Note: the PDK is modified. The flow below ran on ASAP7 with modified .lib files, in which the cells' delays, pin capacitances and power were randomly rescaled. The results are therefore not those of the original ASAP7. The other PDK files (.lef, .gds, wire RC) are unchanged.

**src/rtl/mem_miss_arbiter.sv**
```systemverilog
// mem_miss_arbiter: collects I$ and D$ miss requests and sends them one at a
// time to a single memory port, choosing between the two caches in turn when
// both are waiting. Each cache can have one outstanding miss.
// The memory response is steered back to the cache that made the request.
// A watchdog turns a response that never arrives into a bus-error response.
// Optional feature: define MEM_ARB_PERF_EN to add saturating perf counters.
module mem_miss_arbiter #(
  parameter int TIMEOUT_CYCLES     = 256,
  parameter int CNT_WIDTH          = 16,
  parameter int REQ_WIDTH          = 64,
  parameter int THR_PER_CORE_WIDTH = 2,
  parameter int DCACHE_LINE_WIDTH  = 512
) (
  input  logic                          clock,
  input  logic                          reset_n,
  input  logic                          ic_req_valid,
  input  logic [REQ_WIDTH-1:0]          ic_req_info,
  input  logic [THR_PER_CORE_WIDTH-1:0] ic_thread_id,
  input  logic                          dc_req_valid,
  input  logic [REQ_WIDTH-1:0]          dc_req_info,
  input  logic [THR_PER_CORE_WIDTH-1:0] dc_thread_id,
  output logic                          mem_req_valid,
  output logic [REQ_WIDTH-1:0]          mem_req_info,
  input  logic                          mem_req_ready,
  input  logic                          mem_rsp_valid,
  input  logic [DCACHE_LINE_WIDTH-1:0]  mem_rsp_data,
  input  logic                          mem_rsp_error,
  output logic                          ic_rsp_valid,
  output logic                          dc_rsp_valid,
  output logic [DCACHE_LINE_WIDTH-1:0]  rsp_data,
  output logic [THR_PER_CORE_WIDTH-1:0] rsp_thread_id,
  output logic                          rsp_bus_error,
`ifdef MEM_ARB_PERF_EN
  output logic [CNT_WIDTH-1:0]          perf_ic_reqs,
  output logic [CNT_WIDTH-1:0]          perf_dc_reqs,
  output logic [CNT_WIDTH-1:0]          perf_timeouts,
  output logic [CNT_WIDTH-1:0]          perf_wait_cycles,
`endif
  output logic                          ovr_ic,
  output logic                          ovr_dc
);

  typedef enum logic [1:0] {ST_IDLE, ST_ISSUE, ST_WAIT, ST_RESP} state_t;

  localparam logic [CNT_WIDTH-1:0] WD_LIMIT =
    (TIMEOUT_CYCLES == 0) ? '0 : CNT_WIDTH'(TIMEOUT_CYCLES - 1);

  state_t                          state_reg;
  logic                            pending_ic_reg, pending_dc_reg;
  logic [REQ_WIDTH-1:0]            ic_info_reg, dc_info_reg;
  logic [THR_PER_CORE_WIDTH-1:0]   ic_thr_reg, dc_thr_reg;
  logic                            rr_dc_reg;     // 1: D$ wins the next tie
  logic                            grant_dc_reg;  // source of the in-flight access
  logic [CNT_WIDTH-1:0]            wd_cnt_reg;

  logic free_ic, free_dc, pick_dc, timeout_hit;

  // The granted source's slot frees in the RESP cycle; a new miss may refill it on the same edge.
  assign free_ic     = (state_reg == ST_RESP) && !grant_dc_reg;
  assign free_dc     = (state_reg == ST_RESP) &&  grant_dc_reg;
  assign pick_dc     = pending_dc_reg && (!pending_ic_reg || rr_dc_reg);
  assign timeout_hit = (TIMEOUT_CYCLES != 0) && (wd_cnt_reg == WD_LIMIT);

  // Capture one outstanding miss per source; drop (and flag) a pulse while the slot is busy.
  always_ff @(posedge clock or negedge reset_n) begin
    if (!reset_n) begin
      pending_ic_reg <= 1'b0;
      pending_dc_reg <= 1'b0;
      ic_info_reg    <= '0;
      dc_info_reg    <= '0;
      ic_thr_reg     <= '0;
      dc_thr_reg     <= '0;
      ovr_ic         <= 1'b0;
      ovr_dc         <= 1'b0;
    end else begin
      if (ic_req_valid && (!pending_ic_reg || free_ic)) begin
        ic_info_reg    <= ic_req_info;
        ic_thr_reg     <= ic_thread_id;
        pending_ic_reg <= 1'b1;
      end else begin
        if (free_ic)      pending_ic_reg <= 1'b0;
        if (ic_req_valid) ovr_ic         <= 1'b1;
      end
      if (dc_req_valid && (!pending_dc_reg || free_dc)) begin
        dc_info_reg    <= dc_req_info;
        dc_thr_reg     <= dc_thread_id;
        pending_dc_reg <= 1'b1;
      end else begin
        if (free_dc)      pending_dc_reg <= 1'b0;
        if (dc_req_valid) ovr_dc         <= 1'b1;
      end
    end
  end

  // Arbitration / issue / wait / respond sequencer with registered outputs.
  always_ff @(posedge clock or negedge reset_n) begin
    if (!reset_n) begin
      state_reg     <= ST_IDLE;
      rr_dc_reg     <= 1'b1;
      grant_dc_reg  <= 1'b0;
      wd_cnt_reg    <= '0;
      mem_req_valid <= 1'b0;
      mem_req_info  <= '0;
      ic_rsp_valid  <= 1'b0;
      dc_rsp_valid  <= 1'b0;
      rsp_data      <= '0;
      rsp_thread_id <= '0;
      rsp_bus_error <= 1'b0;
    end else begin
      case (state_reg)
        ST_IDLE: begin
          if (pending_ic_reg || pending_dc_reg) begin
            if (pending_ic_reg && pending_dc_reg) rr_dc_reg <= !rr_dc_reg;
            grant_dc_reg  <= pick_dc;
            mem_req_valid <= 1'b1;
            mem_req_info  <= pick_dc ? dc_info_reg : ic_info_reg;
            state_reg     <= ST_ISSUE;
          end
        end
        ST_ISSUE: begin
          if (mem_req_ready) begin
            mem_req_valid <= 1'b0;
            wd_cnt_reg    <= '0;
            state_reg     <= ST_WAIT;
          end
        end
        ST_WAIT: begin
          if (mem_rsp_valid || timeout_hit) begin
            rsp_data      <= mem_rsp_valid ? mem_rsp_data : '0;
            rsp_bus_error <= mem_rsp_valid ? mem_rsp_error : 1'b1;
            rsp_thread_id <= grant_dc_reg ? dc_thr_reg : ic_thr_reg;
            ic_rsp_valid  <= !grant_dc_reg;
            dc_rsp_valid  <= grant_dc_reg;
            state_reg     <= ST_RESP;
          end else if (wd_cnt_reg != '1) begin
            wd_cnt_reg <= wd_cnt_reg + 1'b1;
          end
        end
        default: begin
          ic_rsp_valid  <= 1'b0;
          dc_rsp_valid  <= 1'b0;
          rsp_bus_error <= 1'b0;
          state_reg     <= ST_IDLE;
        end
      endcase
    end
  end

`ifdef MEM_ARB_PERF_EN
  // Saturating performance counters.
  always_ff @(posedge clock or negedge reset_n) begin
    if (!reset_n) begin
      perf_ic_reqs     <= '0;
      perf_dc_reqs     <= '0;
      perf_timeouts    <= '0;
      perf_wait_cycles <= '0;
    end else begin
      if (state_reg == ST_ISSUE && mem_req_ready) begin
        if (!grant_dc_reg && perf_ic_reqs != '1) perf_ic_reqs <= perf_ic_reqs + 1'b1;
        if (grant_dc_reg && perf_dc_reqs != '1)  perf_dc_reqs <= perf_dc_reqs + 1'b1;
      end
      if (state_reg == ST_WAIT && !mem_rsp_valid && timeout_hit && perf_timeouts != '1)
        perf_timeouts <= perf_timeouts + 1'b1;
      if ((state_reg == ST_ISSUE || state_reg == ST_WAIT) && perf_wait_cycles != '1)
        perf_wait_cycles <= perf_wait_cycles + 1'b1;
    end
  end
`endif

endmodule
```
**config.mk**
```make
export PLATFORM = asap7
export DESIGN_NAME = mem_miss_arbiter
export DESIGN_NICKNAME = d
export VERILOG_FILES = /design/src/rtl/mem_miss_arbiter.sv
export SDC_FILE = /design/constraint.sdc
export NUM_CORES = 1
export LEC_CHECK = 0
export BC_NLDM_LIB_FILES = /design/modified/asap7sc7p5t_AO_RVT_FF_nldm_211120.lib /design/modified/asap7sc7p5t_INVBUF_RVT_FF_nldm_220122.lib /design/modified/asap7sc7p5t_OA_RVT_FF_nldm_211120.lib /design/modified/asap7sc7p5t_SIMPLE_RVT_FF_nldm_211120.lib /design/modified/asap7sc7p5t_SEQ_RVT_FF_nldm_220123.lib
export BUFFER_PORTS_ARGS = -buffer_cell BUFx2_ASAP7_75t_R
export CORE_AREA = 1.5 1.5 40.9 41.1
export CORNER = BC
export DETAILED_ROUTE_END_ITERATION = 16
export DIE_AREA = 0 0 42.4 42.6
export PLACE_DENSITY_LB_ADDON = 0.15
export SYNTH_ARGS = -nofsm -noshare
export SYNTH_HDL_FRONTEND = slang
export SYNTH_SLANG_ARGS = --single-unit
```
**constraint.sdc**
```tcl
# times in ps, capacitances in fF
create_clock -name clock -period 550 [get_ports clock]
set_clock_uncertainty 5 [all_clocks]
set_input_delay 110 -clock clock [delete_from_list [all_inputs] [get_ports clock]]
set_output_delay 110 -clock clock [all_outputs]
set_load 2 [all_outputs]
```
**asap7_excerpts/config.mk**
```make
# From asap7/config.mk (excerpt)
# A value set with ?= is a default, which the design's own settings replace.
export DONT_USE_CELLS          = *x1p*_ASAP7* *xp*_ASAP7*
export DONT_USE_CELLS          += SDF* ICG*
export IO_PLACER_H             ?= M4
export IO_PLACER_V             ?= M5
export PLACE_DENSITY ?= 0.60
export MIN_ROUTING_LAYER       ?= M2
export MIN_CLK_ROUTING_LAYER   ?= M4
export MAX_ROUTING_LAYER       ?= M7
```
**asap7_excerpts/tech.lef**
```lef
# From asap7/lef/asap7_tech_1x_201209.lef (excerpt)
LAYER M2
  TYPE ROUTING ;
  DIRECTION HORIZONTAL ;
  WIDTH 0.018 ;
  PITCH 0.045 0.036 ;
END M2
LAYER M3
  TYPE ROUTING ;
  DIRECTION VERTICAL ;
  PITCH 0.036 ;
  WIDTH 0.018 ;
END M3
LAYER M4
  TYPE ROUTING ;
  DIRECTION HORIZONTAL ;
  PITCH 0.048 ;
  WIDTH 0.024 ;
END M4
LAYER M5
  TYPE ROUTING ;
  DIRECTION VERTICAL ;
  PITCH 0.048 ;
  WIDTH 0.024 ;
END M5
LAYER M6
  TYPE ROUTING ;
  DIRECTION HORIZONTAL ;
  PITCH 0.064 ;
  WIDTH 0.032 ;
END M6
LAYER M7
  TYPE ROUTING ;
  DIRECTION VERTICAL ;
  PITCH 0.064 ;
  WIDTH 0.032 ;
  TYPE ROUTING ;
  DIRECTION VERTICAL ;
END M7
# From asap7/lef/asap7sc7p5t_28_R_1x_220121a.lef (excerpt)
SITE asap7sc7p5t
  CLASS CORE ;
  SIZE 0.054 BY 0.270 ;
END asap7sc7p5t
```
**asap7_excerpts/setRC.tcl**
```tcl
# From asap7/setRC.tcl (excerpt)
# Resistance in kohm and capacitance in fF, per um of wire. Final timing uses extracted values instead.
set_layer_rc -layer M2 -resistance 4.62311E-02 -capacitance 1.84542E-01
set_layer_rc -layer M3 -resistance 3.63251E-02 -capacitance 1.53955E-01
set_layer_rc -layer M4 -resistance 2.03083E-02 -capacitance 1.89434E-01
set_layer_rc -layer M5 -resistance 1.93005E-02 -capacitance 1.71593E-01
set_layer_rc -layer M6 -resistance 1.18619E-02 -capacitance 1.76146E-01
set_layer_rc -layer M7 -resistance 1.25311E-02 -capacitance 1.47030E-01
set_wire_rc -signal -resistance 3.23151E-02 -capacitance 1.73323E-01
set_wire_rc -clock -resistance 5.13971E-02 -capacitance 1.44549E-01
```
**asap7_excerpts/modified/cells.lib**
```liberty
/* modified .lib (not the original values) */
/* An excerpt, not the whole library; the values are the modified ones that the flow read. Cells:
   for some kinds of gate, the type with the most total area after synthesis of run 1. It also
   covers part of the worst setup path after synthesis of run 1. Delay tables are given for some
   arcs of that path, cut to the rows and columns near its slews and loads. Of an arc's conditions,
   only those that set its delay on the path are kept. Further tables are examples, with their first
   few index points only. All files have the units and conditions of the first. Other cells,
   attributes and tables are omitted. */
/* /design/modified/asap7sc7p5t_AO_RVT_FF_nldm_211120.lib (modified) */
library (asap7sc7p5t_AO_RVT_FF_nldm_211120) {
  delay_model : table_lookup;
  capacitive_load_unit (1,ff);
  leakage_power_unit : "1pW";
  time_unit : "1ps";
  voltage_unit : "1V";
  nom_voltage : 0.77;
  lu_table_template (delay_template_7x7_x1) {
    variable_1 : input_net_transition;
    variable_2 : total_output_net_capacitance;
  }
  power_lut_template (power_template_7x7_x1) {
    variable_1 : input_transition_time;
    variable_2 : total_output_net_capacitance;
  }
  cell (AO21x1_ASAP7_75t_R) {
    area : 0.08748;
    pin (Y) {
      direction : output;
      function : "(A1 * A2) + (B)";
      timing () {
        related_pin : "B";
        timing_sense : positive_unate;
        timing_type : combinational;
        when : "(!A1 * A2)";
        cell_fall (delay_template_7x7_x1) {
          index_1 ("5, 10");
          index_2 ("2.88, 5.76");
          values ( \
            "16.769, 22.3035", \
            "17.6533, 23.1962" \
          );
        }
      }
    }
    pin (A1) {
      direction : input;
      capacitance : 0.675809;
    }
    pin (A2) {
      direction : input;
      capacitance : 0.691249;
    }
    pin (B) {
      direction : input;
      capacitance : 0.691565;
    }
  }
  cell (AO32x1_ASAP7_75t_R) {
    area : 0.11664;
    leakage_power () {
      value : 45.3876;
    }
    pin (Y) {
      direction : output;
      function : "(A1 * A2 * A3) + (B1 * B2)";
      timing () {
        related_pin : "B1";
        timing_sense : positive_unate;
        timing_type : combinational;
        when : "(A1 * A2 * !A3 * B2)";
        cell_rise (delay_template_7x7_x1) {
          index_1 ("10, 20");
          index_2 ("0.72, 1.44");
          values ( \
            "14.6586, 16.878", \
            "16.7933, 19.0087" \
          );
        }
      }
      internal_power () {
        related_pin : "B2";
        when : "(!A1 * !A2 * !A3 * B1)";
        rise_power (power_template_7x7_x1) {
          index_1 ("5, 10");
          index_2 ("0.72, 1.44");
          values ( \
            "0.110608, 0.114632", \
            "0.10746, 0.111203" \
          );
        }
      }
    }
    pin (A1) {
      direction : input;
      capacitance : 0.605967;
    }
    pin (A2) {
      direction : input;
      capacitance : 0.512013;
    }
    pin (A3) {
      direction : input;
      capacitance : 0.564018;
    }
    pin (B1) {
      direction : input;
      capacitance : 0.529641;
    }
    pin (B2) {
      direction : input;
      capacitance : 0.482967;
    }
  }
}
/* /design/modified/asap7sc7p5t_INVBUF_RVT_FF_nldm_220122.lib (modified) */
library (asap7sc7p5t_INVBUF_RVT_FF_nldm_211120) {
  lu_table_template (delay_template_7x7_x1) {
    variable_1 : input_net_transition;
    variable_2 : total_output_net_capacitance;
  }
  power_lut_template (power_template_7x7_x1) {
    variable_1 : input_transition_time;
    variable_2 : total_output_net_capacitance;
  }
  cell (BUFx2_ASAP7_75t_R) {
    area : 0.0729;
    leakage_power () {
      value : 69.5829;
    }
    pin (Y) {
      direction : output;
      function : "A";
      timing () {
        related_pin : "A";
        timing_sense : positive_unate;
        timing_type : combinational;
        cell_rise (delay_template_7x7_x1) {
          index_1 ("10, 20, 40");
          index_2 ("1.44, 2.88, 5.76, 11.52, 23.04");
          values ( \
            "11.9312, 13.846, 17.252, 23.6916, 36.3497", \
            "14.1994, 16.1022, 19.4995, 25.9382, 38.6053", \
            "17.2787, 19.2427, 22.6513, 29.1514, 41.824" \
          );
        }
      }
    }
    pin (A) {
      direction : input;
      capacitance : 0.68091;
    }
  }
  cell (INVx1_ASAP7_75t_R) {
    area : 0.04374;
    leakage_power () {
      value : 39.1394;
    }
    pin (Y) {
      direction : output;
      function : "!A";
      timing () {
        related_pin : "A";
        timing_sense : negative_unate;
        timing_type : combinational;
        cell_rise (delay_template_7x7_x1) {
          index_1 ("5, 10");
          index_2 ("0.72, 1.44");
          values ( \
            "3.4492, 4.76071", \
            "4.43076, 5.87751" \
          );
        }
      }
      internal_power () {
        related_pin : "A";
        rise_power (power_template_7x7_x1) {
          index_1 ("5, 10");
          index_2 ("0.72, 1.44, 2.88");
          values ( \
            "0.101474, 0.104509, 0.106999", \
            "0.0977022, 0.0995287, 0.101377" \
          );
        }
      }
    }
    pin (A) {
      direction : input;
      capacitance : 0.629019;
    }
  }
}
/* /design/modified/asap7sc7p5t_OA_RVT_FF_nldm_211120.lib (modified) */
library (asap7sc7p5t_OA_RVT_FF_nldm_211120) {
  lu_table_template (delay_template_7x7_x1) {
    variable_1 : input_net_transition;
    variable_2 : total_output_net_capacitance;
  }
  cell (OA211x2_ASAP7_75t_R) {
    area : 0.11664;
    leakage_power () {
      value : 80.2051;
    }
    pin (Y) {
      direction : output;
      function : "(A1 * B * C) + (A2 * B * C)";
      timing () {
        related_pin : "A1";
        timing_sense : positive_unate;
        timing_type : combinational;
        cell_rise (delay_template_7x7_x1) {
          index_1 ("5, 10, 20");
          index_2 ("1.44, 2.88, 5.76");
          values ( \
            "14.5193, 16.6826, 20.2557", \
            "15.584, 17.6756, 21.2659", \
            "17.6341, 19.7765, 23.3532" \
          );
        }
      }
    }
    pin (A1) {
      direction : input;
      capacitance : 0.497873;
    }
    pin (A2) {
      direction : input;
      capacitance : 0.524785;
    }
    pin (B) {
      direction : input;
      capacitance : 0.402056;
    }
    pin (C) {
      direction : input;
      capacitance : 0.41148;
    }
  }
}
/* /design/modified/asap7sc7p5t_SIMPLE_RVT_FF_nldm_211120.lib (modified) */
library (asap7sc7p5t_SIMPLE_RVT_FF_nldm_250407) {
  lu_table_template (delay_template_7x7) {
    variable_1 : input_net_transition;
    variable_2 : total_output_net_capacitance;
  }
  cell (AND3x1_ASAP7_75t_R) {
    area : 0.08748;
    cell_leakage_power : 50.2962;
    leakage_power () {
      value : 50.2962;
    }
    pin (Y) {
      direction : output;
      function : "(A * B * C)";
      timing () {
        related_pin : "A";
        timing_sense : positive_unate;
        timing_type : combinational;
        cell_rise (delay_template_7x7) {
          index_1 ("5, 10");
          index_2 ("0.72, 1.44");
          values ( \
            "14.1103, 16.4036", \
            "15.2352, 17.5157" \
          );
        }
      }
    }
    pin (A) {
      direction : input;
      capacitance : 0.744787;
    }
    pin (B) {
      direction : input;
      capacitance : 0.69819;
    }
    pin (C) {
      direction : input;
      capacitance : 0.735775;
    }
  }
  cell (NAND2x1_ASAP7_75t_R) {
    area : 0.08748;
    cell_leakage_power : 44.5439;
    leakage_power () {
      value : 44.5439;
    }
    pin (Y) {
      direction : output;
      function : "(!A) + (!B)";
      timing () {
        related_pin : "A";
        timing_sense : negative_unate;
        timing_type : combinational;
        cell_rise (delay_template_7x7) {
          index_1 ("10, 20");
          index_2 ("1.44, 2.88");
          values ( \
            "7.75758, 10.4222", \
            "9.98981, 12.7595" \
          );
        }
      }
    }
    pin (A) {
      direction : input;
      capacitance : 1.1653;
    }
    pin (B) {
      direction : input;
      capacitance : 1.16699;
    }
  }
  cell (NOR2x1_ASAP7_75t_R) {
    area : 0.08748;
    cell_leakage_power : 34.4047;
    leakage_power () {
      value : 34.4047;
    }
    pin (Y) {
      direction : output;
      function : "(!A * !B)";
      timing () {
        related_pin : "A";
        timing_sense : negative_unate;
        timing_type : combinational;
        cell_rise (delay_template_7x7) {
          index_1 ("5, 10");
          index_2 ("0.72, 1.44, 2.88");
          values ( \
            "4.53052, 5.7919, 8.25898", \
            "5.3443, 6.64594, 9.12536" \
          );
        }
      }
    }
    pin (A) {
      direction : input;
      capacitance : 1.43806;
    }
    pin (B) {
      direction : input;
      capacitance : 1.45753;
    }
  }
  cell (OR2x2_ASAP7_75t_R) {
    area : 0.08748;
    cell_leakage_power : 97.1871;
    leakage_power () {
      value : 97.1871;
    }
    pin (Y) {
      direction : output;
      function : "(A) + (B)";
      timing () {
        related_pin : "A";
        timing_sense : positive_unate;
        timing_type : combinational;
        cell_rise (delay_template_7x7) {
          index_1 ("5, 10");
          index_2 ("1.44, 2.88, 5.76");
          values ( \
            "16.8548, 19.634, 24.5335", \
            "18.6964, 21.4684, 26.377" \
          );
        }
      }
    }
    pin (A) {
      direction : input;
      capacitance : 0.533931;
    }
    pin (B) {
      direction : input;
      capacitance : 0.531999;
    }
  }
  cell (TIEHIx1_ASAP7_75t_R) {
    area : 0.04374;
    cell_leakage_power : 0.56215;
    leakage_power () {
      value : 0.56215;
    }
    pin (H) {
      direction : output;
      function : "1";
    }
  }
  cell (XOR2x2_ASAP7_75t_R) {
    area : 0.16038;
    cell_leakage_power : 162.452;
    leakage_power () {
      value : 162.452;
    }
    pin (Y) {
      direction : output;
      function : "(A * !B) + (!A * B)";
      timing () {
        related_pin : "A";
        timing_sense : non_unate;
        timing_type : combinational;
        cell_rise (delay_template_7x7) {
          index_1 ("5, 10");
          index_2 ("1.44, 2.88");
          values ( \
            "18.542, 20.6172", \
            "19.7198, 21.7983" \
          );
        }
      }
    }
    pin (A) {
      direction : input;
      capacitance : 1.0257;
    }
    pin (B) {
      direction : input;
      capacitance : 1.11419;
    }
  }
}
/* /design/modified/asap7sc7p5t_SEQ_RVT_FF_nldm_220123.lib (modified) */
library (asap7sc7p5t_SEQ_RVT_FF_nldm_220123) {
  lu_table_template (delay_template_7x7) {
    variable_1 : input_net_transition;
    variable_2 : total_output_net_capacitance;
  }
  power_lut_template (passive_power_template_7x1) {
    variable_1 : input_transition_time;
  }
  cell (DFFASRHQNx1_ASAP7_75t_R) {
    area : 0.37908;
    leakage_power () {
      value : 181.137;
    }
    pin (QN) {
      direction : output;
      function : "IQN";
      timing () {
        related_pin : "CLK";
        timing_sense : non_unate;
        timing_type : rising_edge;
        cell_rise (delay_template_7x7) {
          index_1 ("5, 10, 20");
          index_2 ("0.72, 1.44, 2.88");
          values ( \
            "25.4913, 27.9283, 31.9507", \
            "26.5367, 28.9807, 33.005", \
            "28.4051, 30.8493, 34.8734" \
          );
        }
      }
    }
    pin (CLK) {
      direction : input;
      capacitance : 0.442774;
      internal_power () {
        when : "(!D * !RESETN * !SETN * !QN)";
        rise_power (passive_power_template_7x1) {
          index_1 ("5, 10");
          values ( \
            "0.230805, 0.227465" \
          );
        }
      }
    }
    pin (D) {
      direction : input;
      capacitance : 0.548618;
    }
    pin (RESETN) {
      direction : input;
      capacitance : 0.70656;
    }
    pin (SETN) {
      direction : input;
      capacitance : 1.02472;
    }
    ff (IQN,IQNN) {
      clear : "!SETN";
      clocked_on : "CLK";
      next_state : "!D";
      preset : "!RESETN";
    }
  }
}
```
(results with the modified .lib)
* Word-level counts from Yosys, hierarchy flattened
Index checks and enable logic that the tools add are counted.
Storage, ports and cells: bits in registers 738, input bits 651, output and inout bits 584, logic and storage cells 88
Cells by class: add/sub/neg operators 1, equal/unequal tests 10, mux-type cells 25, bitwise operators 3, reductions and logical operators 30
Operators by type and width (number):
- $mux W512 | 1
- $mux W64 | 1
- $mux W16 | 3
- $pmux W16 S2 | 1
- $add A16 B1 Y16 const B | 1
- $eq A16 B8 Y1 const B | 1
- $ne A16 B16 Y1 const B | 1
- $mux W1 | 10
- $ne A2 B2 Y1 const B | 5
- $reduce_and A2 Y1 | 5
- $reduce_and A3 Y1 | 3
- $mux W2 | 4
- $pmux W1 S2 | 4
- $reduce_bool A2 Y1 | 4
- $logic_and A1 B1 Y1 | 6
- $pmux W2 S3 | 1
- $logic_or A1 B1 Y1 | 5
- $eq A2 B2 Y1 const B | 2
- $logic_not A1 Y1 | 4
- $reduce_and A4 Y1 | 1
- $not A1 Y1 | 3
- $eq A2 B1 Y1 const B | 1
- $logic_not A2 Y1 | 1
- $reduce_or A2 Y1 | 1

* Depth between registers and ports, before layout
Gate-level depths: netlist of run 1.
word-level depth 6, gate-level depth with buffers 9, gate-level depth less buffers 5

* Least setup slack after synthesis of run 1
No wires, ideal clock.
path kind input-to-reg, start input mem_rsp_valid, end register rsp_data[276], library setup time 10.2 ps, arrival time 212.0 ps, required time 534.8 ps, setup slack 322.9 ps, stages 6, path buffers 3, path through AO21x1 -> NAND2x1 -> BUFx2 -> BUFx2 -> BUFx2 -> AO32x1
Between the ends: word-level cells in the longest chain between the ends 2, elaborated cells on any way between the ends 3, those cells by class 1 x mux; 2 x reduce/logical
Ends and longest elaborated chain:
- start: declaration | RTL line 25 | input logic mem_rsp_valid,
- $logic_or A1 B1 Y1 | RTL line 128 | if (mem_rsp_valid || timeout_hit) begin
- $reduce_and A2 Y1 (no line)
- end signal: assignment | RTL line 129 | rsp_data <= mem_rsp_valid ? mem_rsp_data : '0;
- end: declaration | RTL line 30 | output logic [DCACHE_LINE_WIDTH-1:0] rsp_data,
Parallel ways exist; a longest one is shown, timed or not. A chain may end at the register's enable or synchronous reset.

* Worst setup path in the final report of run 1
start register wd_cnt_reg[1], end register rsp_data[301]
Between the ends: word-level cells in the longest chain between the ends 3
Ends and longest elaborated chain:
- start: declaration | RTL line 54 | logic [CNT_WIDTH-1:0] wd_cnt_reg;
- start signal: assignment | RTL line 136 | wd_cnt_reg <= wd_cnt_reg + 1'b1;
- $eq A16 B8 Y1 | RTL line 62 | assign timeout_hit = (TIMEOUT_CYCLES != 0) && (wd_cnt_reg == WD_LIMIT);
- $logic_or A1 B1 Y1 | RTL line 128
- $reduce_and A2 Y1 (no line)
Every way passes these cells.

* Use of the excerpt's cells after synthesis of run 1
Cells by type:
- DFFASRHQNx1 | number 738, area of all instances 279.761 µm²
- AO32x1 | number 512, area of all instances 59.720 µm²
- INVx1 | number 669, area of all instances 29.262 µm²
- AO21x1 | number 206, area of all instances 18.021 µm²
- BUFx2 | number 239, area of all instances 17.423 µm²
- OA211x2 | number 77, area of all instances 8.981 µm²
- NOR2x1 | number 86, area of all instances 7.523 µm²
- NAND2x1 | number 78, area of all instances 6.823 µm²
- AND3x1 | number 56, area of all instances 4.899 µm²
- OR2x2 | number 10, area of all instances 0.875 µm²
- XOR2x2 | number 1, area of all instances 0.160 µm²
- TIEHIx1 | number 1, area of all instances 0.044 µm²
- types not in the excerpt (21) | number 67, area of all instances 8.034 µm²
- all cells | number 2740, area of all instances 441.526 µm²

* Worst setup path after synthesis of run 1, arc by arc
No wires, ideal clock.
Launch: path kind input-to-reg, arrival at the input port 110.0 ps
Arc by arc:
- AO21x1 | arc B to Y, edge in and out fall to fall, input slew 0.0 ps, fanout 4, load capacitance 3.19 fF, cell delay 16.5 ps, arrival at the output 126.5 ps
- NAND2x1 | arc A to Y, edge in and out fall to rise, input slew 15.0 ps, fanout 4, load capacitance 2.72 fF, cell delay 11.3 ps, arrival at the output 137.8 ps
- BUFx2 | arc A to Y, edge in and out rise to rise, input slew 15.2 ps, fanout 10, load capacitance 6.81 fF, cell delay 19.6 ps, arrival at the output 157.4 ps
- BUFx2 | arc A to Y, edge in and out rise to rise, input slew 19.2 ps, fanout 10, load capacitance 6.81 fF, cell delay 20.5 ps, arrival at the output 177.9 ps
- BUFx2 | arc A to Y, edge in and out rise to rise, input slew 19.3 ps, fanout 10, load capacitance 5.29 fF, cell delay 18.8 ps, arrival at the output 196.6 ps
- AO32x1 | arc B1 to Y, edge in and out rise to rise, input slew 15.6 ps, fanout 1, load capacitance 0.55 fF, cell delay 15.3 ps, arrival at the output 212.0 ps
At the end point: arrival time 212.0 ps, required time 534.8 ps, setup slack 322.9 ps

(results with the modified .lib)
==> impl_metrics.toml, run 1 <==
[run_status]
status = "finished clean"

[worst_setup_path]
worstReg2RegStart = "wd_cnt_reg[1]"
reg2regPathDepth = 6
required_ps = 596
r2r_setup_slack_ps = 198
critPathLaunch = "wd_cnt_reg[1]"
crit_arrival_ps = 398
r2r_end = "rsp_data[301]"
worst-path-max-fanout = 71
crit_chain = "OR3x1, NOR2x1, AO21x1, NAND2x2, BUFx6f, AO32x1"
critPathKind = "reg -> reg"
max_stage_delay_ps = 52
crit_path_top_delay_cell = "NAND2x2"
crit_path_end_kind = "flop"
cp-endpoint = "rsp_data[301]"
worst_setup_path_start_kind = "flop"

[synth]
syn_area_per_cell_sq_um = 0.161
syn_inst = 2740
synthAdderAreaFrac_pct = 0
ys_ff_latch = 738
synth_top_area_share_pct = 63.4
synth-xor-area-share_pct = 0.0363
synth_compound_area_share_pct = 20.7
synth-simple-area-share_pct = 5.19
synth_seq_area_share_pct = 63.4
synth_comb_area_leader = "compound AO/OA/AOI/OAI gates"
synth_area_leader_cell = "DFFASRHQNx1"
synth_cell_types = 33
synth_area_leaders = "DFFASRHQNx1 63%, AO32x1 14%, INVx1 6.6%"
yosys_warnings = 1
synth_area_sq_um = 442

[route]
vias = 36307
m4_length_microns = 3000
m2_length_microns = 5680
antenna_left = 0
drt-initial-drc-count = 1208
wl_per_cell_microns = 3.54
drc = 0
wl_m3_microns = 7040
firstDrtPassIters = 4
drt-total-wl_microns = 17500
top_layer_used = "M7"
vias_per_cell = 7.35

[clock_network]
hold_buffers = 0
postCtsSetupBuffers = 0
clock_latency_ps = 65
cts_root_buffer = "BUFx8"
cts_resized = 0
clkTransAtPathRegs_ps = 15
cts_max_level = 2
clockBufferDepth = 3
cts_tree = "built"
cts_made_buffers = 37
cts.sinks = 738

[floorplan]
core_sq_um = 1550
die_w_microns = 42.4
die_y_microns = 42.6
fp.dieArea_sq_um = 1810
start_util_pct = 28.5
ios = 1235
num_rows = 146

[final_layout]
area_growth_pct = 30.8
drive_gt1_share_pct = 31.6
fillCellCount = 7885
largest_reg_flops = 512
top_register = "rsp_data"
fin_cells = 4939
antennaDiodeCount = 0
nets = 5198
final_core_util_pct = 37.2

[global_route]
grt_pass1_wl_microns = 23600
grt_start_max_net_pins = 183
grt_pass1_vias = 30969
grt_util_all_layers_pct = 11.1
grt.overflow.total = 0

[timing]
finalHoldViolCount = 0
finalSetupViolCount = 0
fin_crit_sh_pct = 64.0
min_period_ps = 352
setup_tns_ps = 0
slew_headroom_pct = 17.8
slew_violations = 0
fmax_ghz = 2.84
worst_pin_slew_ps = 263
rsz0062_at_grt = "false"

[place]
hpwlAfterDp_microns = 13100
place_congestion = 0.616
dp_cells = 4870
port_buffers = 1234

[power]
vdd_drop_max_mv = 4.82
power.density_cell_area_nw_per_um2 = 14300
power.leakage_nw = 189

[worst_hold_path]
hp-class = "reg -> reg"

[run]
drv_cap = 0
-- critical path, delay by kind of cell (launching register included) --
kind                   cells  cell delay [ps]
flip-flops                 1               39
AO/OA/AOI/OAI              2               51
buffers and inverters      1               32
AND/OR/NAND/NOR            3              119
-- synthesized netlist by cell type, drive strengths merged --
library cell and instances:
AND2 8, OA221 1, OAI22 16, AND3 56
DFFASRHQN 738, AO21 206, TIEHI 1, OR2 10
AOI21 6, AO32 512, NOR2 86, AND4 1
OA22 2, OR5 4, OAI21 6, AO221 1
NAND2 78, NOR3 1, BUF 244, OA211 77
OR3 11, OR4 2, INV 669, AOI211 1
OA21 1, AND5 1, XOR2 1
-- report_power, final --
part / internal (W) / switching, W / total [W] / leakage [nW]
clock: 0.000816 / 0.000706 / 0.00152 / 11.5
combinational: 0.00185 / 0.00232 / 0.00416 / 98.2
sequential: 0.00224 / 0.000338 / 0.00258 / 79.1
total: 0.00490 / 0.00336 / 0.00827 / 189
-- layer usage --
| metal | vias to the layer above | global-route usage, % |
|---|---|---|
| M1 | 12248 | - |
| M5 | 32 | 6.11 |
| M6 | 20 | 0.502 |
| M4 | 752 | 8.83 |
| M2 | 20460 | 21.8 |
| M7 | - | 0 |
| M3 | 2795 | 18.7 |
-- cell type report --
| type | count | area [sq um] | share of cell area (%) |
|---|---|---|---|
| flip-flops and latches | 738 | 280 | 48.5 |
| multi-input cells | 1088 | 115 | 19.9 |
| clock inverters | 14 | 1.76 | 0.306 |
| well taps | 366 | 10.7 | 1.85 |
| inverters | 669 | 29.3 | 5.07 |
| repair buffers | 1275 | 95.8 | 16.6 |
| clock buffers | 51 | 13.1 | 2.27 |
| tie cells | 738 | 32.3 | 5.59 |
-- worst min-delay path by stage --
stage | from | end | slack, ps | depth (start not counted)
finish | rsp_bus_error | rsp_bus_error | 21 | 1
floorplan | rsp_bus_error | rsp_bus_error | 20 | 1
global placement | rsp_bus_error | rsp_bus_error | 21 | 1
detailed placement | dc_rsp_valid | dc_rsp_valid | 21 | 1
global route | rsp_bus_error | rsp_bus_error | 22 | 1
CTS | ic_rsp_valid | ic_rsp_valid | 21 | 1
-- cell usage in the layout (no fill, tap or decap), types with 2 or more instances in the layout --
| cell | count |
|---|---|
| BUFx3 | 19 |
| AO32x1 | 512 |
| OA22x2 | 2 |
| INVx1 | 671 |
| OR3x1 | 9 |
| OR5x1 | 3 |
| INVx6 | 2 |
| AO21x1 | 205 |
| BUFx4f | 8 |
| AOI21x1 | 6 |
| TIEHIx1 | 738 |
| AND2x2 | 7 |
| INVx4 | 7 |
| OR2x2 | 10 |
| BUFx5 | 5 |
| OAI21x1 | 6 |
| OAI22x1 | 16 |
| DFFASRHQNx1 | 738 |
| AND3x1 | 56 |
| BUFx8 | 6 |
| OA211x2 | 77 |
| BUFx2 | 1232 |
| NOR2x1 | 85 |
| BUFx16f | 36 |
| NAND2x1 | 77 |
| BUFx6f | 18 |
-- per-stage QoR --
step | hold WS (ps) | area [sq um] | power [W] | worst slack, ps
floorplan | 19.8 | 474 | 0.00519 | 323
global route | 22.4 | 577 | 0.00861 | 200
finish | 21.3 | 577 | 0.00827 | 198
global placement | 21.0 | 561 | 0.00677 | 192
detailed placement | 20.8 | 561 | 0.00680 | 186
CTS | 21.4 | 576 | 0.00833 | 236
-- cells by family after synthesis --
logic type / count (synthesis)
AO/OA/AOI/OAI: 829
XOR/XNOR: 1
buffers and inverters: 913
flip-flops: 738
other: 1
AND/OR/NAND/NOR: 258
Power figures use the tool's default switching activity.
==> run 2, diff against run 1 <==
Settings changed: ABC_AREA from default to 1, CORE_AREA 1.5 1.5 40.9 41.1 to 1.5 1.5 41.2 41.4, DIE_AREA 0 0 42.4 42.6 to 0 0 42.7 42.9.
Clock period 550 ps to 320 ps, I/O delays scaled along.
(results with the modified .lib)
==> impl_metrics.toml, run 2 <==
[route]
wl_per_cell_microns = 2.95
firstDrtPassIters = 4
vias = 37656
antenna_left = 0
drt-total-wl_microns = 16800
drt-initial-drc-count = 660
vias_per_cell = 6.62
drc = 0

[clock_network]
cts.sinks = 738
clockBufferDepth = 3
clkTransAtPathRegs_ps = 12
cts_root_buffer = "BUFx8"
clock_latency_ps = 67
cts_made_buffers = 37
cts_resized = 0
cts_tree = "built"
cts_max_level = 2

[global_route]
grt-busiest-layer = "M2"
grt_pass1_vias = 33379
grt_start_max_net_pins = 98
m2_usage_pct = 22.3
grt_pass1_wl_microns = 23300
m3_usage_pct = 19.6
grt_util_all_layers_pct = 10.6
grtUsagem4_pct = 6.21
grt.overflow.total = 0

[synth]
synth-async-reset-ratio_pct = 100
synth_top_area_share_pct = 61.2
synth_area_sq_um = 457
synth_cell_types = 28
synth_ff_type = "DFFASRHQNx1"
yosys_warnings = 1
synth_area_leader_cell = "DFFASRHQNx1"
syn_area_per_cell_sq_um = 0.172
synth_seq_area_share_pct = 61.2
syn_inst = 2667
synth_area_leaders = "DFFASRHQNx1 61%, AO22x2 13%, INVx1 5.9%"
ys_ff_latch = 738
post-synth-top-count-cell = "DFFASRHQNx1"
synth_top_cells_by_count = "738 x DFFASRHQNx1, 622 x INVx1, 400 x AO22x2"

[floorplan]
core_sq_um = 1570
ios = 1235
start_util_pct = 29.1
die_y_microns = 42.9
die_w_microns = 42.7
num_rows = 147
fp.dieArea_sq_um = 1830

[power]
vdd_drop_max_mv = 6.63
power.leakage_nw = 224
power.density_cell_area_nw_per_um2 = 23400

[final_layout]
area_growth_pct = 41.9
nets = 5944
multi_input_area_sq_um = 134
top_register = "rsp_data"
fin_cells = 5688
drive_gt1_share_pct = 49.6
finalInstanceArea_sq_um = 649
antennaDiodeCount = 0
fillCellCount = 8051
final_common_cell = "BUFx2"
largest_reg_flops = 512
seq_area_sq_um = 280
final_cell_mix = "1959 x BUFx2, 738 x DFFASRHQNx1, 738 x TIEHIx1"

[place]
place_area_sq_um = 582
hpwlAfterDp_microns = 13000
port_buffers = 1234
place_congestion = 0.629
dp_cells = 4896

[worst_setup_path]
crit_arrival_ps = 285
required_ps = 367
critPathKind = "reg -> reg"
r2r_setup_slack_ps = 82
crit_path_top_delay_cell = "AND2x2"
cp.buffers_inverters = 2
crit_path_end_kind = "flop"
worst-path-max-fanout = 76
max_stage_delay_ps = 39
crit_chain = "INVx1, AND2x2, NAND2x2, BUFx6f, AO22x2"
worst_setup_path_start_kind = "flop"
cp_top_family = "simple AND/OR/NAND/NOR gates"

[timing]
slew_headroom_pct = 15.2
fmax_ghz = 4.21
min_period_ps = 238
finalHoldViolCount = 0
finalSetupViolCount = 0
worst_pin_slew_ps = 271
fin_crit_sh_pct = 74.3
rsz0062_at_grt = "false"
slew_violations = 0
setup_tns_ps = 0

[run_status]
status = "finished clean"

[run]
drv_cap = 0

[worst_hold_path]
hp-class = "in -> reg"
-- run 2: cell count changes in the layout (fill, tap and decap cells not counted), sizes merged, moves of 17 or more --
cell / previous run / this run
NAND3: 0 / 17
INV: 681 / 641
OA211: 77 / 0
NAND2: 78 / 192
BUF: 1326 / 2074
AO32: 512 / 0
AND3: 56 / 6
AO22: 0 / 512
NOR2: 86 / 31
OA21: 1 / 135
OAI21: 6 / 86
AO21: 206 / 139
-- run 2: what timing repair did --
| item | in CTS | in global routing |
|---|---|---|
| setup buffers | 0 | 0 |
| hold buffers | 725 | 1 |
| hold endpoints to repair | 632 | 1 |
-- run 2: per-stage QoR --
step	power, W	hold slack [ps]	utilization [%]	worst slack [ps]
after floorplan	0.00953	18.9	-	154
after global placement	0.0123	19.9	37.0	98.1
after detailed placement	0.0124	20.1	37.0	98.4
after CTS	0.0153	0.0538	41.3	97.1
after global routing	0.0158	0.345	41.3	68.8
final	0.0152	7.12	41.3	82.2
-- run 2: report_power, final --
group / internal (W) / total, W / switching, W / leakage, nW
clock: 0.00143 / 0.00265 / 0.00121 / 11.6
combinational: 0.00374 / 0.00786 / 0.00412 / 131
sequential: 0.00397 / 0.00466 / 0.000684 / 81.2
-- run 2: kinds of logic after synthesis --
group                     Yosys count  synth area share [%]
buffers and inverters             800                  9.67
DFF                               738                  61.2
AOI/OAI and AO/OA                 877                  24.0
and+or+nand+nor                   249                  5.14
other                               1               0.00956
xor gates and xnor gates            2                0.0701
-- run 2: cell type report --
type | count | area share (%)
well taps | 368 | 1.65
inverters | 625 | 4.22
clock inverters | 17 | 0.231
flip-flops and latches | 738 | 43.1
repair buffers | 2025 | 23.2
tie cells | 738 | 4.97
multi-input cells | 1128 | 20.6
clock buffers | 49 | 2.04
-- run 2: per-layer routing --
metal | up-vias | wire, microns
M2 | 20913 | 5720
M1 | 13154 | -
M5 | 4 | 1250
M4 | 785 | 2530
M6 | 0 | 1
M7 | - | 0
M3 | 2800 | 7290
-- run 2: worst paths after layout --
check | startpoint | to | cells after the start
worst min-delay path | mem_rsp_data[482] | rsp_data[482] | 2
worst min register to register | ovr_ic | ovr_ic | 1
min in group asynchronous | reset_n | rsp_data[297] | 3
max in group asynchronous | reset_n | rsp_data[14] | 4
worst max-delay path | state_reg[1] | rsp_data[285] | 5
worst max register to register | state_reg[1] | rsp_data[285] | 5
==> run 3, diff against run 2 <==
Clock period 320 ps to 200 ps, I/O delays scaled along.
(results with the modified .lib)
==> impl_metrics.toml, run 3 (same netlist as run 2, synthesis figures left out) <==
[power]
vdd_drop_max_mv = 12.5
power.leakage_nw = 276
power.density_cell_area_nw_per_um2 = 35800

[run_status]
failed_checks = "setup timing"
status = "finished, violations left"

[place]
place_congestion = 0.629
dp_slack_ps = 3.19
port_buffers = 1234
place_area_sq_um = 586
hpwlAfterDp_microns = 13200
dp_cells = 4936

[clock_network]
cts_tree = "built"
cts_max_level = 2
cts.sinks = 738
clock_latency_ps = 68
cts_made_buffers = 37
clockBufferDepth = 3
clkTransAtPathRegs_ps = 14
cts_root_buffer = "BUFx8"

[global_route]
grt_util_all_layers_pct = 10.8
grt_pass1_vias = 35030
grt_start_max_net_pins = 120
grt_pass1_wl_microns = 23900
grt.overflow.total = 0

[timing]
setup_tns_ps = -995
finalHoldViolCount = 0
fmax_ghz = 4.56
fin_crit_sh_pct = 110
slew_violations = 0
worst_pin_slew_ps = 203
worst_slack_ps = -19.4
slew_headroom_pct = 36.6
finalSetupViolCount = 103
rsz0062_at_grt = "true"
min_period_ps = 219

[route]
firstDrtPassIters = 4
vias_per_cell = 6.28
antenna_left = 0
wl_per_cell_microns = 2.58
drt-initial-drc-count = 875
drc = 0
vias = 43664
drt-total-wl_microns = 17900

[floorplan]
fp.dieArea_sq_um = 1830
core_sq_um = 1570
die_y_microns = 42.9
ios = 1235
num_rows = 147
die_w_microns = 42.7
start_util_pct = 29.1

[final_layout]
seq_area_sq_um = 280
drive_gt1_share_pct = 59.6
antennaDiodeCount = 0
final_core_util_pct = 47.4
finalInstanceArea_sq_um = 745
area_growth_pct = 62.9
fillCellCount = 8177
fin_cells = 6955
nets = 7210
top_register = "rsp_data"
final_common_cell = "BUFx2"
final_cell_mix = "3154 x BUFx2, 738 x DFFASRHQNx1, 738 x TIEHIx1"
largest_reg_flops = 512
multi_input_area_sq_um = 134

[worst_hold_path]
hp-class = "in -> reg"

[worst_setup_path]
crit_top_cell = "NAND2x2"
cp.buffers_inverters = 3
cp_top_family = "compound AO/OA/AOI/OAI gates"
critPathLaunch = "wd_cnt_reg[0]"
crit_chain = "NOR2x2, NAND2x2, INVx4, NAND2x2, OAI21x1, NAND2x2, BUFx24, AO22x2, BUFx2"
max_stage_delay_ps = 38
reg2regPathDepth = 9
r2r_end = "rsp_data[88]"
critPathKind = "reg -> reg"
worst-path-max-fanout = 116
r2r_setup_slack_ps = -19
worstReg2RegStart = "wd_cnt_reg[0]"
required_ps = 259
crit_arrival_ps = 278
cp-endpoint = "rsp_data[88]"
worst_setup_path_start_kind = "flop"
path_depth = 9
crit_path_end_kind = "flop"
crit_path_top_delay_cell = "AO22x2"

[run]
drv_cap = 0
==> run 3: cell count changes in the layout (fill, tap and decap cells not counted), sizes merged <==
cell / before / now
BUF: 2074 / 3342
INV: 641 / 638
CKINVDC: 1 / 3
==> run 3: how the worst min path moves through the flow <==
stage / startpoint / end / slack (ps) / cells after the start
after floorplan: reset_n / rr_dc_reg / 17 / 0
after global placement: ovr_dc / ovr_dc / 20 / 1
after detailed placement: ovr_ic / ovr_ic / 20 / 1
after CTS: mem_rsp_data[44] / rsp_data[44] / -28 / 2
after global routing: mem_rsp_data[152] / rsp_data[152] / -2 / 4
final: mem_rsp_data[340] / rsp_data[340] / 5 / 4
==> run 3: report_power, final <==
part	internal [W]	total [W]	leakage (nW)	switching (W)
registers	0.00636	0.00746	81.2	0.00110
logic	0.00780	0.0150	183	0.00722
clock network	0.00227	0.00422	11.5	0.00195
==> run 3: area by class of cell <==
cell class                      instances  area share [%]
Timing Repair Buffer                 3291            33.0
Clock buffer                           51            1.77
Tie cell                              738            4.33
Multi-Input combinational cell       1128            18.0
Inverter                              625            3.68
Tap cell                              368            1.44
Sequential cell                       738            37.5
Clock inverter                         16           0.262
==> run 3: per-layer routing <==
layer  global-route usage [%]  wire (microns)  vias to the layer above
M1                          -               -                    15687
M2                       22.3            5950                    23842
M3                       20.1            8170                     3304
M4                       6.56            2620                      831
M5                       4.91            1190                        0
M6                          0               0                        0
M7                          0               0                        -
==> run 3: timing repair <==
| item | CTS | global route |
|---|---|---|
| endpoints found under the hold margin | 681 | 491 |
| gates resized for setup | 2 | 40 |
| cloned | 0 | 0 |
| setup buffers | 3 | 12 |
| pin swaps | 1 | 22 |
| endpoints found under the setup margin | 51 | 378 |
| hold buffers | 1002 | 935 |
==> run 3: per-stage QoR <==
step	power, W	hold WS [ps]
2_1_floorplan	0.0153	17.2
3_3_place_gp	0.0199	19.6
3_5_place_dp	0.0200	20.1
4_1_cts	0.0255	-27.9
5_1_grt	0.0277	-2.11
6_report	0.0267	4.97
==> run 3: worst min-delay path, stage by stage <==
cell and delay, ps:
BUFx2 10, BUFx2 11, BUFx2 11, AO22x2 12
